===== config.mk =====
export PLATFORM = ihp-sg13g2
export DESIGN_NAME = pc_fetch_unit_flat
export DESIGN_NICKNAME = d
export VERILOG_FILES = /design/src/rtl/pc_fetch_unit_if.sv /design/src/rtl/pc_fetch_unit.sv /design/src/flat_wrapper.sv
export SDC_FILE = /design/constraint.sdc
export NUM_CORES = 1
export LEC_CHECK = 0
export ABC_AREA = 1
export CORE_MARGIN = 24
export CORE_UTILIZATION = 45
export DETAILED_ROUTE_END_ITERATION = 6
export DONT_BUFFER_PORTS = 1
export PLACE_DENSITY_LB_ADDON = 0.12
export SLEW_MARGIN = 20
export SYNTH_ARGS = -nofsm -noshare
export SYNTH_HDL_FRONTEND = slang
export SYNTH_SLANG_ARGS = --single-unit

===== constraint.sdc =====
create_clock -name clk -period 2.65 [get_ports clk]
set_clock_uncertainty 0.15 [all_clocks]
set_input_delay 0.53 -clock clk [delete_from_list [all_inputs] [get_ports clk]]
set_output_delay 0.53 -clock clk [all_outputs]
set_load 0.1 [all_outputs]

===== src/rtl/pc_fetch_unit_if.sv =====
// Bus between the instruction decoder / program memory side and the fetch unit.
// The master side issues decoder strobes and supplies program memory data.
// The slave side (the fetch unit) returns the fetch address, the instruction
// register and the stack status flags.
interface pc_fetch_unit_if #(
   parameter int PC_WIDTH = 13
);
   logic                pc_incr_en;
   logic                pc_j_en;
   logic                pc_j_and_push_en;
   logic                pc_j_by_pop_en;
   logic                instr_rd_en;
   logic                instr_flush;
   logic [4:0]          pclath;
   logic                pcl_wr_en;
   logic [7:0]          pcl_wr_data;
   logic [13:0]         prog_rdata;
   logic [PC_WIDTH-1:0] prog_addr;
   logic [13:0]         instr_current;
   logic [PC_WIDTH-1:0] pc;
   logic                stack_ovf;
   logic                stack_unf;

   modport master (
      output pc_incr_en, pc_j_en, pc_j_and_push_en, pc_j_by_pop_en,
      output instr_rd_en, instr_flush, pclath, pcl_wr_en, pcl_wr_data,
      output prog_rdata,
      input  prog_addr, instr_current, pc, stack_ovf, stack_unf
   );

   modport slave (
      input  pc_incr_en, pc_j_en, pc_j_and_push_en, pc_j_by_pop_en,
      input  instr_rd_en, instr_flush, pclath, pcl_wr_en, pcl_wr_data,
      input  prog_rdata,
      output prog_addr, instr_current, pc, stack_ovf, stack_unf
   );
endinterface


===== src/rtl/pc_fetch_unit.sv =====
// Program counter, circular hardware return stack and instruction register
// for the PIC16F-compatible core. The decoder drives one-cycle strobes; the PC
// update follows a fixed priority (PCL write, return, call, goto, increment),
// while the instruction register update is independent of the PC strobes.
// A PCL write leaves a pending flag so that the following fetch slot is
// squashed into a NOP and the PC is held for one increment, giving the
// two-cycle computed goto.
// STACK_DEPTH must be a power of two so the stack pointer wraps naturally.
module pc_fetch_unit #(
   parameter int          PC_WIDTH    = 13,
   parameter int          STACK_DEPTH = 8,
   parameter logic [13:0] NOP_WORD    = 14'h0000
) (
   input logic              clk,
   input logic              rst,
   pc_fetch_unit_if.slave   bus
);

   localparam int              SP_W       = $clog2(STACK_DEPTH);
   localparam logic [SP_W:0]   DEPTH_FULL = (SP_W+1)'(STACK_DEPTH);

   logic [PC_WIDTH-1:0] pc_q, pc_d;
   logic [13:0]         instr_q, instr_d;
   logic [SP_W-1:0]     sp_q, sp_d;
   logic [SP_W:0]       depth_q, depth_d;
   logic                ovf_q, ovf_d;
   logic                unf_q, unf_d;
   logic                pclPending_q, pclPending_d;

   logic [PC_WIDTH-1:0] stackMem [STACK_DEPTH];
   logic [SP_W-1:0]     spDec;
   logic                pushEn;
   logic [PC_WIDTH-1:0] jumpTarget;

   assign spDec      = sp_q - SP_W'(1);
   assign jumpTarget = PC_WIDTH'({bus.pclath[4:3], instr_q[10:0]});

   // Next-state logic: prioritised PC/stack update plus the independent
   // instruction register update. Jump targets and the pushed return address
   // always come from the pre-edge register values.
   always_comb begin
      pc_d         = pc_q;
      instr_d      = instr_q;
      sp_d         = sp_q;
      depth_d      = depth_q;
      ovf_d        = ovf_q;
      unf_d        = unf_q;
      pclPending_d = pclPending_q;
      pushEn       = 1'b0;

      if (bus.pcl_wr_en) begin
         pc_d         = PC_WIDTH'({bus.pclath, bus.pcl_wr_data});
         pclPending_d = 1'b1;
      end else if (bus.pc_j_by_pop_en) begin
         sp_d = spDec;
         pc_d = stackMem[spDec];
         if (depth_q == '0) begin
            unf_d = 1'b1;
         end else begin
            depth_d = depth_q - 1'b1;
         end
      end else if (bus.pc_j_and_push_en) begin
         pushEn = 1'b1;
         sp_d   = sp_q + SP_W'(1);
         pc_d   = jumpTarget;
         if (depth_q == DEPTH_FULL) begin
            ovf_d = 1'b1;
         end else begin
            depth_d = depth_q + 1'b1;
         end
      end else if (bus.pc_j_en) begin
         pc_d = jumpTarget;
      end else if (bus.pc_incr_en) begin
         if (pclPending_q) begin
            pclPending_d = 1'b0;
         end else begin
            pc_d = pc_q + PC_WIDTH'(1);
         end
      end

      if (bus.instr_flush || (bus.instr_rd_en && pclPending_q)) begin
         instr_d = NOP_WORD;
      end else if (bus.instr_rd_en) begin
         instr_d = bus.prog_rdata;
      end
   end

   // State registers with asynchronous reset; the stack RAM is kept apart
   // because its contents are deliberately left uninitialised.
   always_ff @(posedge clk or posedge rst) begin
      if (rst) begin
         pc_q         <= '0;
         instr_q      <= NOP_WORD;
         sp_q         <= '0;
         depth_q      <= '0;
         ovf_q        <= 1'b0;
         unf_q        <= 1'b0;
         pclPending_q <= 1'b0;
      end else begin
         pc_q         <= pc_d;
         instr_q      <= instr_d;
         sp_q         <= sp_d;
         depth_q      <= depth_d;
         ovf_q        <= ovf_d;
         unf_q        <= unf_d;
         pclPending_q <= pclPending_d;
      end
   end

   // Return stack storage: a push writes the pre-edge PC (the address after
   // the CALL) at the current stack pointer; nothing is written during reset.
   always_ff @(posedge clk) begin
      if (pushEn && !rst) begin
         stackMem[sp_q] <= pc_q;
      end
   end

   assign bus.pc            = pc_q;
   assign bus.prog_addr     = pc_q;
   assign bus.instr_current = instr_q;
   assign bus.stack_ovf     = ovf_q;
   assign bus.stack_unf     = unf_q;

endmodule


===== src/flat_wrapper.sv =====
// flat-port wrapper written by rule: the top's interface ports become plain ports
module pc_fetch_unit_flat 
#(
   parameter int          PC_WIDTH    = 13,
   parameter int          STACK_DEPTH = 8,
   parameter logic [13:0] NOP_WORD    = 14'h0000
)
  (clk, rst, bus_pc_incr_en, bus_pc_j_en, bus_pc_j_and_push_en, bus_pc_j_by_pop_en, bus_instr_rd_en, bus_instr_flush, bus_pclath, bus_pcl_wr_en, bus_pcl_wr_data, bus_prog_rdata, bus_prog_addr, bus_instr_current, bus_pc, bus_stack_ovf, bus_stack_unf);
  pc_fetch_unit_if #(.PC_WIDTH(PC_WIDTH)) bus_i ();
  input logic clk;
  input logic rst;
  input wire logic [$bits(bus_i.pc_incr_en)-1:0] bus_pc_incr_en;
  input wire logic [$bits(bus_i.pc_j_en)-1:0] bus_pc_j_en;
  input wire logic [$bits(bus_i.pc_j_and_push_en)-1:0] bus_pc_j_and_push_en;
  input wire logic [$bits(bus_i.pc_j_by_pop_en)-1:0] bus_pc_j_by_pop_en;
  input wire logic [$bits(bus_i.instr_rd_en)-1:0] bus_instr_rd_en;
  input wire logic [$bits(bus_i.instr_flush)-1:0] bus_instr_flush;
  input wire logic [$bits(bus_i.pclath)-1:0] bus_pclath;
  input wire logic [$bits(bus_i.pcl_wr_en)-1:0] bus_pcl_wr_en;
  input wire logic [$bits(bus_i.pcl_wr_data)-1:0] bus_pcl_wr_data;
  input wire logic [$bits(bus_i.prog_rdata)-1:0] bus_prog_rdata;
  output wire logic [$bits(bus_i.prog_addr)-1:0] bus_prog_addr;
  output wire logic [$bits(bus_i.instr_current)-1:0] bus_instr_current;
  output wire logic [$bits(bus_i.pc)-1:0] bus_pc;
  output wire logic [$bits(bus_i.stack_ovf)-1:0] bus_stack_ovf;
  output wire logic [$bits(bus_i.stack_unf)-1:0] bus_stack_unf;
  assign bus_i.pc_incr_en = bus_pc_incr_en;
  assign bus_i.pc_j_en = bus_pc_j_en;
  assign bus_i.pc_j_and_push_en = bus_pc_j_and_push_en;
  assign bus_i.pc_j_by_pop_en = bus_pc_j_by_pop_en;
  assign bus_i.instr_rd_en = bus_instr_rd_en;
  assign bus_i.instr_flush = bus_instr_flush;
  assign bus_i.pclath = bus_pclath;
  assign bus_i.pcl_wr_en = bus_pcl_wr_en;
  assign bus_i.pcl_wr_data = bus_pcl_wr_data;
  assign bus_i.prog_rdata = bus_prog_rdata;
  assign bus_prog_addr = bus_i.prog_addr;
  assign bus_instr_current = bus_i.instr_current;
  assign bus_pc = bus_i.pc;
  assign bus_stack_ovf = bus_i.stack_ovf;
  assign bus_stack_unf = bus_i.stack_unf;
  pc_fetch_unit #(.PC_WIDTH(PC_WIDTH), .STACK_DEPTH(STACK_DEPTH), .NOP_WORD(NOP_WORD)) u_core (.clk(clk), .rst(rst), .bus(bus_i));
endmodule

==> impl_metrics.toml, run 1 <==
[cts]
clk-insertion-delay-late_ps = 370
htree_num_levels = 5
postCtsSetupBuffers = 0
cts.clk_slew.worst_paths_ps = 30
clock_sinks = 141
hold_buffers = 0
cts_inserted_buffers = 49
tritoncts = "built"
maximum_number_of_buffers_from_clock_root_to_sink = 3
cts_resized = 0
cts.root.buffer_cell = "sg13g2_buf_8"

[sta]
hold_violations = 0
grt_setup_unrepaired = "no"
final_max_slew_viol_count = 0
layout_worst_path_cycle_share_pct = 78.1
setup_ws_ps = 581
timing.setup.tns_ps = 0
period_needed_ps = 2070
clock.fmax_mhz = 483
max_slew_margin_pct = 63.2
slew_at_the_pin_with_the_worst_max_slew_slack_ps = 923
pins_over_their_fanout_limit = 1
timing.final.setup_violations = 0

[min_path]
holdCritStartpoint = "bus_pcl_wr_en"
timing.hold.worst_path_depth = 1
hold_path_class = "in2reg"
timing.hold.worst_endpoint = "u_core.pclPending_q$_DFFE_PP0P_"

[die]
die-height_um = 213
fp-row-count = 42
die_width_um = 213
fp.coreArea_mm2 = 0.0261
n_tap_cell = 0
ios = 78
design.die.area_mm2 = 0.0453
initial_utilization_pct = 46.8

[place]
port_buffer_count = 0
dp.final_hpwl_um = 20600
globalplace.congestion = 0.497
placed_cells = 874
placement.setup.worst_slack_ps = 367

[outcome]
status = "finished, violations left"
violated_checks = "max-fanout violations"

[logic_synthesis]
synth_area_per_cell_um2 = 16.3
netlist-cell-type-count = 29
netlist_area_mm2 = 0.0122
synth.ff_latch_count = 141
post_synth_main_area_contributors = "sg13g2_dfrbpq_1 56%, sg13g2_o21ai_1 8.4%, sg13g2_nand2_1 7.3%"
synthesis.instances = 753
warnings_synthesis = 1
synth_top_area_share_pct = 56.4
synth.yosys.seq_area_share_pct = 56.4
synth_largest_area_cell = "sg13g2_dfrbpq_1"

[grt]
pin_count_of_the_biggest_net_entering_global_routing = 18
groute.usage.overall_pct = 8.10
grt_pass1_vias = 5845
total_global_routing_overflow = 0
grt_first_pass_wirelength_um = 41400
grt_antenna_before_repair = 0

[drt]
routed_wl_um = 27300
drt_first_iter_violations = 313
metal4RoutedLength_um = 575
top_signal_layer_used = "Metal4"
metal2Wirelength_um = 15300
vias = 5826
drc = 0
wl_per_cell_um = 29.2
antenna_left = 0
drt-vias-per-instance = 6.22
router_iterations_before_antenna_repair = 4
metal3WireLength_um = 11500

[power_and_ir_drop]
worst_ir_drop_vdd_mv = 10.5
leakage_nw = 795
power_per_cell_area_mw_per_mm2 = 594
fin_total_pwr_w = 0.00867

[finish]
antenna_cells_inserted = 0
layout_stage_area_growth_over_the_synthesis_result_pct = 19.2
highest_count_cells_in_the_layout_ignoring_fill_and_taps = "141 x sg13g2_dfrbpq_1, 123 x sg13g2_nand2_1, 114 x sg13g2_o21ai_1, 104 x sg13g2_tiehi, 73 x sg13g2_buf_1"
fraction_of_layout_instances_using_a_drive_strength_above_1_pct = 7.05
layout.cells.most_common = "sg13g2_dfrbpq_1"
non_filler_cells_final = 936
postLayoutCoreUtil_pct = 55.8
finish.net_count = 961

[setup_path]
critical_path_top_delay_cell = "sg13g2_nor2_1"
r2r-start = "u_core.sp_q[0]$_DFFE_PP0P_"
critPathMaxStageDelay_ps = 360
reg2reg_depth = 9
worstPathCellList = "inv_1 > nor2_1 > buf_1 > buf_1 > a22oi_1 > nand4_1 > and2_1 > a221oi_1 > a22oi_1"
cp_max_fo = 8
worst-setup-path-type = "reg2reg"
critPathCaptureType = "flip-flop"
rr_endpoint = "u_core.bus.pc[5]$_DFFE_PP0P_"
setup.reg_to_reg.worst_slack_ps = 580
critical_path_arrival_ps = 2160
timing.critical_path.from_type = "flip-flop"
crit_required_ps = 2740

[flow_run]
maxCapViolations = 0
-- power by group --
part,internal (W),total [W],switching [W]
clock,0.00180,0.00258,0.000778
sequential,0.00391,0.00427,0.000360
combinational,0.000503,0.00182,0.00132
total,0.00622,0.00867,0.00246
-- logic make-up after synthesis --
group,share of synthesized area [%]
XOR/XNOR,1.07
AO/OA/AOI/OAI,18.5
AND/OR/NAND/NOR,16.8
buffers and inverters,7.20
flip-flops,56.4
other,0.0593
-- cells in the mapped netlist, drive strengths merged --
cell type  instances
dfrbpq           141
and2               9
nor4               1
nand2b             9
a21oi             56
o21ai            114
a221oi            14
xnor2              8
nor2b              2
nor3               5
xor2               1
nand3             40
nand2            124
inv               51
a22oi             41
nand3b             1
nor2              52
or2                1
a21o               5
tiehi              1
buf               65
nand4             12
-- flip-flops by register name (all words and copies together) (netlist names) --
name,cells
u_core.bus.pc,13
u_core.bus.instr_current,14
u_core.stackMem,104
u_core.depth_q,4
u_core.bus.stack_unf,1
u_core.bus.stack_ovf,1
u_core.sp_q,3
u_core.pclPending_q,1
-- area by class of cell --
type                            instances  area (um^2)
Inverter                               51          283
Clock inverter                         13         70.8
Tie cell                              104          755
Sequential cell                       141         6910
Clock buffer                           49         1500
Fill cell                            1464        11500
Timing Repair Buffer                   83          626
Multi-Input combinational cell        495         4450
-- worst max-delay path by stage --
stage | slack [ps] | to | cells after the start | start
after CTS | 580 | u_core.bus.pc[6]$_DFFE_PP0P_ | 9 | u_core.sp_q[0]$_DFFE_PP0P_
after detailed placement | 370 | u_core.stackMem[3][4]$_DFFE_PP_ | 8 | bus_pcl_wr_en
after global routing | 390 | u_core.bus.pc[5]$_DFFE_PP0P_ | 9 | u_core.sp_q[0]$_DFFE_PP0P_
after global placement | 420 | u_core.stackMem[3][2]$_DFFE_PP_ | 8 | bus_pc_j_by_pop_en
after floorplan | 580 | u_core.stackMem[2][9]$_DFFE_PP_ | 7 | rst
final | 580 | u_core.bus.pc[5]$_DFFE_PP0P_ | 9 | u_core.sp_q[0]$_DFFE_PP0P_
-- worst max-delay path: cells and delay by family (launching register included) --
kind                   cells  cell delay [ps]
and+or+nand+nor            3              530
buffers and inverters      3              700
DFF                        1              270
AOI/OAI and AO/OA          3              290
-- per-stage QoR --
step	hold slack, ps	instance area [um^2]
2_1_floorplan	117	13000
3_3_place_gp	129	13000
3_5_place_dp	132	13000
4_1_cts	100	14600
5_1_grt	90.8	14600
6_report	112	14600
-- metal layers --
layer,vias up,GRT usage (%)
Metal2,2782,20.6
Metal1,2935,-
Metal3,109,12.5
Metal5,-,0
Metal4,0,0.174
No activity file was read; power rests on OpenSTA's default activity.
==> inputs of run 2 (changes only) <==
clock period = 2 ns   (was 2.65 ns; I/O delays follow)
==> impl_metrics.toml, run 2 (synthesis gave the netlist of run 1 again) <==
[finish]
largest_register_by_flop_count = "u_core.stackMem"
design_area_mm2 = 0.0152
layout_stage_area_growth_over_the_synthesis_result_pct = 24.3
largest_reg_flops = 104
finish.net_count = 1009
layout.cells.most_common = "sg13g2_dfrbpq_1"
antenna_cells_inserted = 0
highest_count_cells_in_the_layout_ignoring_fill_and_taps = "141 x sg13g2_dfrbpq_1, 123 x sg13g2_nand2_1, 114 x sg13g2_o21ai_1, 104 x sg13g2_tiehi, 80 x sg13g2_buf_1"
fraction_of_layout_instances_using_a_drive_strength_above_1_pct = 8.13
fillCellCount = 1401

[place]
placement.cell_area_mm2 = 0.0132
port_buffer_count = 0
dp.final_hpwl_um = 21300
globalplace.congestion = 0.497

[die]
n_tap_cell = 0
die-height_um = 213
design.die.area_mm2 = 0.0453
fp.coreArea_mm2 = 0.0261
ios = 78
fp-row-count = 42
die_width_um = 213
initial_utilization_pct = 46.8

[power_and_ir_drop]
power_per_cell_area_mw_per_mm2 = 760
leakage_nw = 773
worst_ir_drop_vdd_mv = 19.4
fin_total_pwr_w = 0.0116

[min_path]
holdCritStartpoint = "bus_prog_rdata[9]"
hold_path_class = "in2reg"
timing.hold.worst_endpoint = "u_core.bus.instr_current[9]$_DFFE_PP0P_"
timing.hold.worst_path_depth = 2

[sta]
max_slew_margin_pct = 66.2
hold_violations = 0
slew_at_the_pin_with_the_worst_max_slew_slack_ps = 848
period_needed_ps = 1820
timing.final.setup_violations = 0
clock.fmax_mhz = 550
hold-worst-slack_ps = 30.8
timing.setup.tns_ps = 0
grt_setup_unrepaired = "no"
layout_worst_path_cycle_share_pct = 91.0
final_max_slew_viol_count = 0
pins_over_their_fanout_limit = 1

[grt]
grt_antenna_before_repair = 0
grt_pass1_vias = 6093
groute.usage.overall_pct = 8.44
grt_first_pass_wirelength_um = 43300
pin_count_of_the_biggest_net_entering_global_routing = 18
total_global_routing_overflow = 0

[cts]
hold_buffers = 27
cts_inserted_buffers = 49
cts.clk_slew.worst_paths_ps = 20
htree_num_levels = 5
clock_sinks = 141
tritoncts = "built"
maximum_number_of_buffers_from_clock_root_to_sink = 3
cts_resized = 0
cts.root.buffer_cell = "sg13g2_buf_8"
postCtsSetupBuffers = 0
clk-insertion-delay-late_ps = 370

[outcome]
status = "finished, violations left"
violated_checks = "max-fanout violations"

[setup_path]
critical_path_top_delay_cell = "sg13g2_buf_1"
rr_endpoint = "u_core.bus.pc[12]$_DFFE_PP0P_"
worst-setup-path-type = "reg2out"
critPathCaptureType = "primary output"
critical_path_arrival_ps = 1270
setup.reg_to_reg.worst_slack_ps = 190
reg2reg_depth = 9
critPathTopFamily = "buffers and inverters"
buffers_and_inverters_on_the_worst_path = 1
crit_required_ps = 1450
cp_max_fo = 5
r2r-start = "u_core.bus.pc[1]$_DFFE_PP0P_"
timing.critical_path.from_type = "flip-flop"
worstPathCellList = "buf_1"
critPathMaxStageDelay_ps = 660

[flow_run]
maxCapViolations = 0

[drt]
routed_wl_um = 28600
antenna_left = 0
drt_first_iter_violations = 365
drt-vias-per-instance = 6.16
drc = 0
wl_per_cell_um = 29.1
router_iterations_before_antenna_repair = 5
vias = 6062
-- run 2: cell types whose count changed in the layout (fill, tap and decap cells not counted), sizes merged --
cell	delta
buf	+21
dlygate4sd3	+27
-- run 2: layout make-up --
| class | count | area [um^2] | area share [%] |
|---|---|---|---|
| clock buffers | 49 | 1500 | 9.88 |
| clock inverters | 13 | 70.8 | 0.465 |
| inverters | 51 | 283 | 1.86 |
| multi-input cells | 495 | 4450 | 29.2 |
| flip-flops and latches | 141 | 6910 | 45.4 |
| tie cells | 104 | 755 | 4.96 |
| repair buffers | 131 | 1260 | 8.25 |
-- run 2: worst max-delay path by stage --
stage	from	to	slack, ps	depth (start not counted)
5_1_grt	u_core.bus.pc[1]$_DFFE_PP0P_	u_core.bus.pc[12]$_DFFE_PP0P_	20	9
6_report	u_core.bus.pc[1]$_DFFE_PP0P_	bus_pc[1]	180	1
4_1_cts	u_core.bus.pc[1]$_DFFE_PP0P_	bus_pc[1]	160	1
2_1_floorplan	rst	u_core.stackMem[2][9]$_DFFE_PP_	60	7
3_3_place_gp	bus_pcl_wr_en	u_core.stackMem[2][2]$_DFFE_PP_	200	9
3_5_place_dp	bus_pcl_wr_en	u_core.stackMem[4][5]$_DFFE_PP_	160	8
-- run 2: stage by stage --
step	cells	worst slack [ps]	util, %
CTS	984	157	58.2
global placement	895	198	50.5
global route	984	21.3	58.2
finish	984	180	58.2
detailed placement	895	162	50.5
floorplan	856	59.1	-
-- run 2: power breakdown --
part | switching [W] | internal (W)
Clock | 0.00102 | 0.00239
Combinational | 0.00179 | 0.000716
Sequential | 0.000471 | 0.00518
Total | 0.00328 | 0.00829
-- run 2: per-layer routing --
layer | track usage (%) | routed length (um) | vias to the layer above
Metal4 | 0.107 | 999 | 2
Metal2 | 22.1 | 15800 | 2854
Metal1 | - | - | 3037
Metal3 | 12.6 | 11800 | 169
Metal5 | 0 | 3 | -
==> inputs of run 3 (changes only) <==
CORE_UTILIZATION = 35   (was 45)
TNS_END_PERCENT = 20   (was unset)
==> impl_metrics.toml, run 3 (synthesis gave the netlist of run 1 again) <==
[outcome]
status = "finished, violations left"
violated_checks = "max-fanout violations"

[cts]
cts_inserted_buffers = 49
hold_buffers = 28
maximum_number_of_buffers_from_clock_root_to_sink = 3
cts.clk_slew.worst_paths_ps = 20
clk-insertion-delay-late_ps = 370
htree_num_levels = 5
cts.root.buffer_cell = "sg13g2_buf_8"
cts_resized = 0
postCtsSetupBuffers = 0
clock_sinks = 141
tritoncts = "built"

[power_and_ir_drop]
leakage_nw = 1250
power_report.internal_total_w = 0.00831
netSwitchingFraction_pct = 28.2
worst_ir_drop_vdd_mv = 9.08
power.sequential.fraction_pct = 48.7
p_switching_w = 0.00327
power_per_cell_area_mw_per_mm2 = 759
combinationalPowerShare_pct = 21.8
share_of_total_power_in_the_clock_network_pct = 29.5

[setup_path]
worst-setup-path-type = "reg2out"
critPathTopFamily = "buffers and inverters"
buffers_and_inverters_on_the_worst_path = 1
critPathMaxStageDelay_ps = 670
critical_path_top_delay_cell = "sg13g2_buf_1"
critical_path_arrival_ps = 1260
worstPathCellList = "buf_1"
crit_required_ps = 1450
cp_max_fo = 4
timing.critical_path.from_type = "flip-flop"
setup.reg_to_reg.worst_slack_ps = 240
critPathCaptureType = "primary output"

[sta]
max_slew_margin_pct = 64.7
layout_worst_path_cycle_share_pct = 90.3
timing.setup.tns_ps = 0
clock.fmax_mhz = 554
period_needed_ps = 1810
grt_setup_unrepaired = "no"
timing.final.setup_violations = 0
slew_at_the_pin_with_the_worst_max_slew_slack_ps = 886
pins_over_their_fanout_limit = 1
hold_violations = 0
final_max_slew_viol_count = 0

[die]
die_width_um = 235
initial_utilization_pct = 36.1
design.die.area_mm2 = 0.0552
n_tap_cell = 0
fp.coreArea_mm2 = 0.0339
die-height_um = 235
fp-row-count = 48
ios = 78

[drt]
top_signal_layer_used = "Metal4"
drc = 0
drt_first_iter_violations = 397
router_iterations_before_antenna_repair = 5
metal4RoutedLength_um = 932
metal3WireLength_um = 12500
routed_wl_um = 29600
drt-vias-per-instance = 6.12
antenna_left = 0
wl_per_cell_um = 30.0
metal2Wirelength_um = 16100
vias = 6039

[finish]
fillCellCount = 2039
antenna_cells_inserted = 0
fraction_of_layout_instances_using_a_drive_strength_above_1_pct = 8.52
postLayoutCoreUtil_pct = 45.1
highest_count_cells_in_the_layout_ignoring_fill_and_taps = "141 x sg13g2_dfrbpq_1, 123 x sg13g2_nand2_1, 114 x sg13g2_o21ai_1, 104 x sg13g2_tiehi, 77 x sg13g2_buf_1"
layout_stage_area_growth_over_the_synthesis_result_pct = 24.7
finish.net_count = 1011
largest_register_by_flop_count = "u_core.stackMem"
largest_reg_flops = 104
layout.cells.most_common = "sg13g2_dfrbpq_1"

[grt]
grt_first_pass_wirelength_um = 44500
groute.usage.overall_pct = 7.15
grt_antenna_before_repair = 0
pin_count_of_the_biggest_net_entering_global_routing = 18
grt_pass1_vias = 6219
total_global_routing_overflow = 0

[place]
dp.final_hpwl_um = 22400
port_buffer_count = 0
globalplace.congestion = 0.485

[flow_run]
maxCapViolations = 0

[min_path]
hold_path_class = "in2reg"
==> run 3: routing by layer <==
metal,track usage (%),vias to the layer above
Metal1,-,3033
Metal4,0.0951,0
Metal3,11.2,139
Metal2,18.1,2867
Metal5,0,-
==> run 3: power groups by stage <==
stage,logic (W),registers (W),clock network [W]
final,0.00252,0.00564,0.00342
after global routing,0.00278,0.00571,0.00361
after CTS,0.00254,0.00564,0.00345
after detailed placement,0.00251,0.00567,0
after global placement,0.00248,0.00565,0
after floorplan,0.00156,0.00576,0
==> run 3: final timing paths <==
check | cells after the start | endpoint | from
max | 1 | bus_prog_addr[1] | u_core.bus.pc[1]$_DFFE_PP0P_
min | 2 | u_core.bus.instr_current[3]$_DFFE_PP0P_ | bus_instr_rd_en
max reg2reg | 10 | u_core.bus.pc[5]$_DFFE_PP0P_ | u_core.sp_q[1]$_DFFE_PP0P_
min reg2reg | 2 | u_core.stackMem[1][5]$_DFFE_PP_ | u_core.stackMem[1][5]$_DFFE_PP_
max in group asynchronous | 5 | u_core.bus.pc[0]$_DFFE_PP0P_ | rst
min in group asynchronous | 2 | u_core.depth_q[3]$_DFFE_PP0P_ | rst
==> run 3: stage by stage <==
stage | cell area [um^2] | power, W | std cells | hold WS (ps) | setup slack (ps)
2_1_floorplan | 13000 | 0.00731 | 856 | 117 | 59.1
6_report | 15300 | 0.0116 | 986 | 20.4 | 195
3_5_place_dp | 13200 | 0.00818 | 896 | 132 | 206
4_1_cts | 15300 | 0.0116 | 986 | 3.83 | 154
5_1_grt | 15300 | 0.0121 | 986 | 8.22 | 91.0
3_3_place_gp | 13200 | 0.00813 | 896 | 127 | 179
==> run 3: final cells by class <==
| cell class | instances | area [um^2] | area share (%) |
|---|---|---|---|
| multi-input combinational | 495 | 4450 | 29.1 |
| clock inverter | 13 | 70.8 | 0.464 |
| inverter | 51 | 283 | 1.85 |
| tie | 104 | 755 | 4.95 |
| clock buffer | 49 | 1500 | 9.86 |
| sequential | 141 | 6910 | 45.3 |
| timing repair buffer | 133 | 1300 | 8.49 |
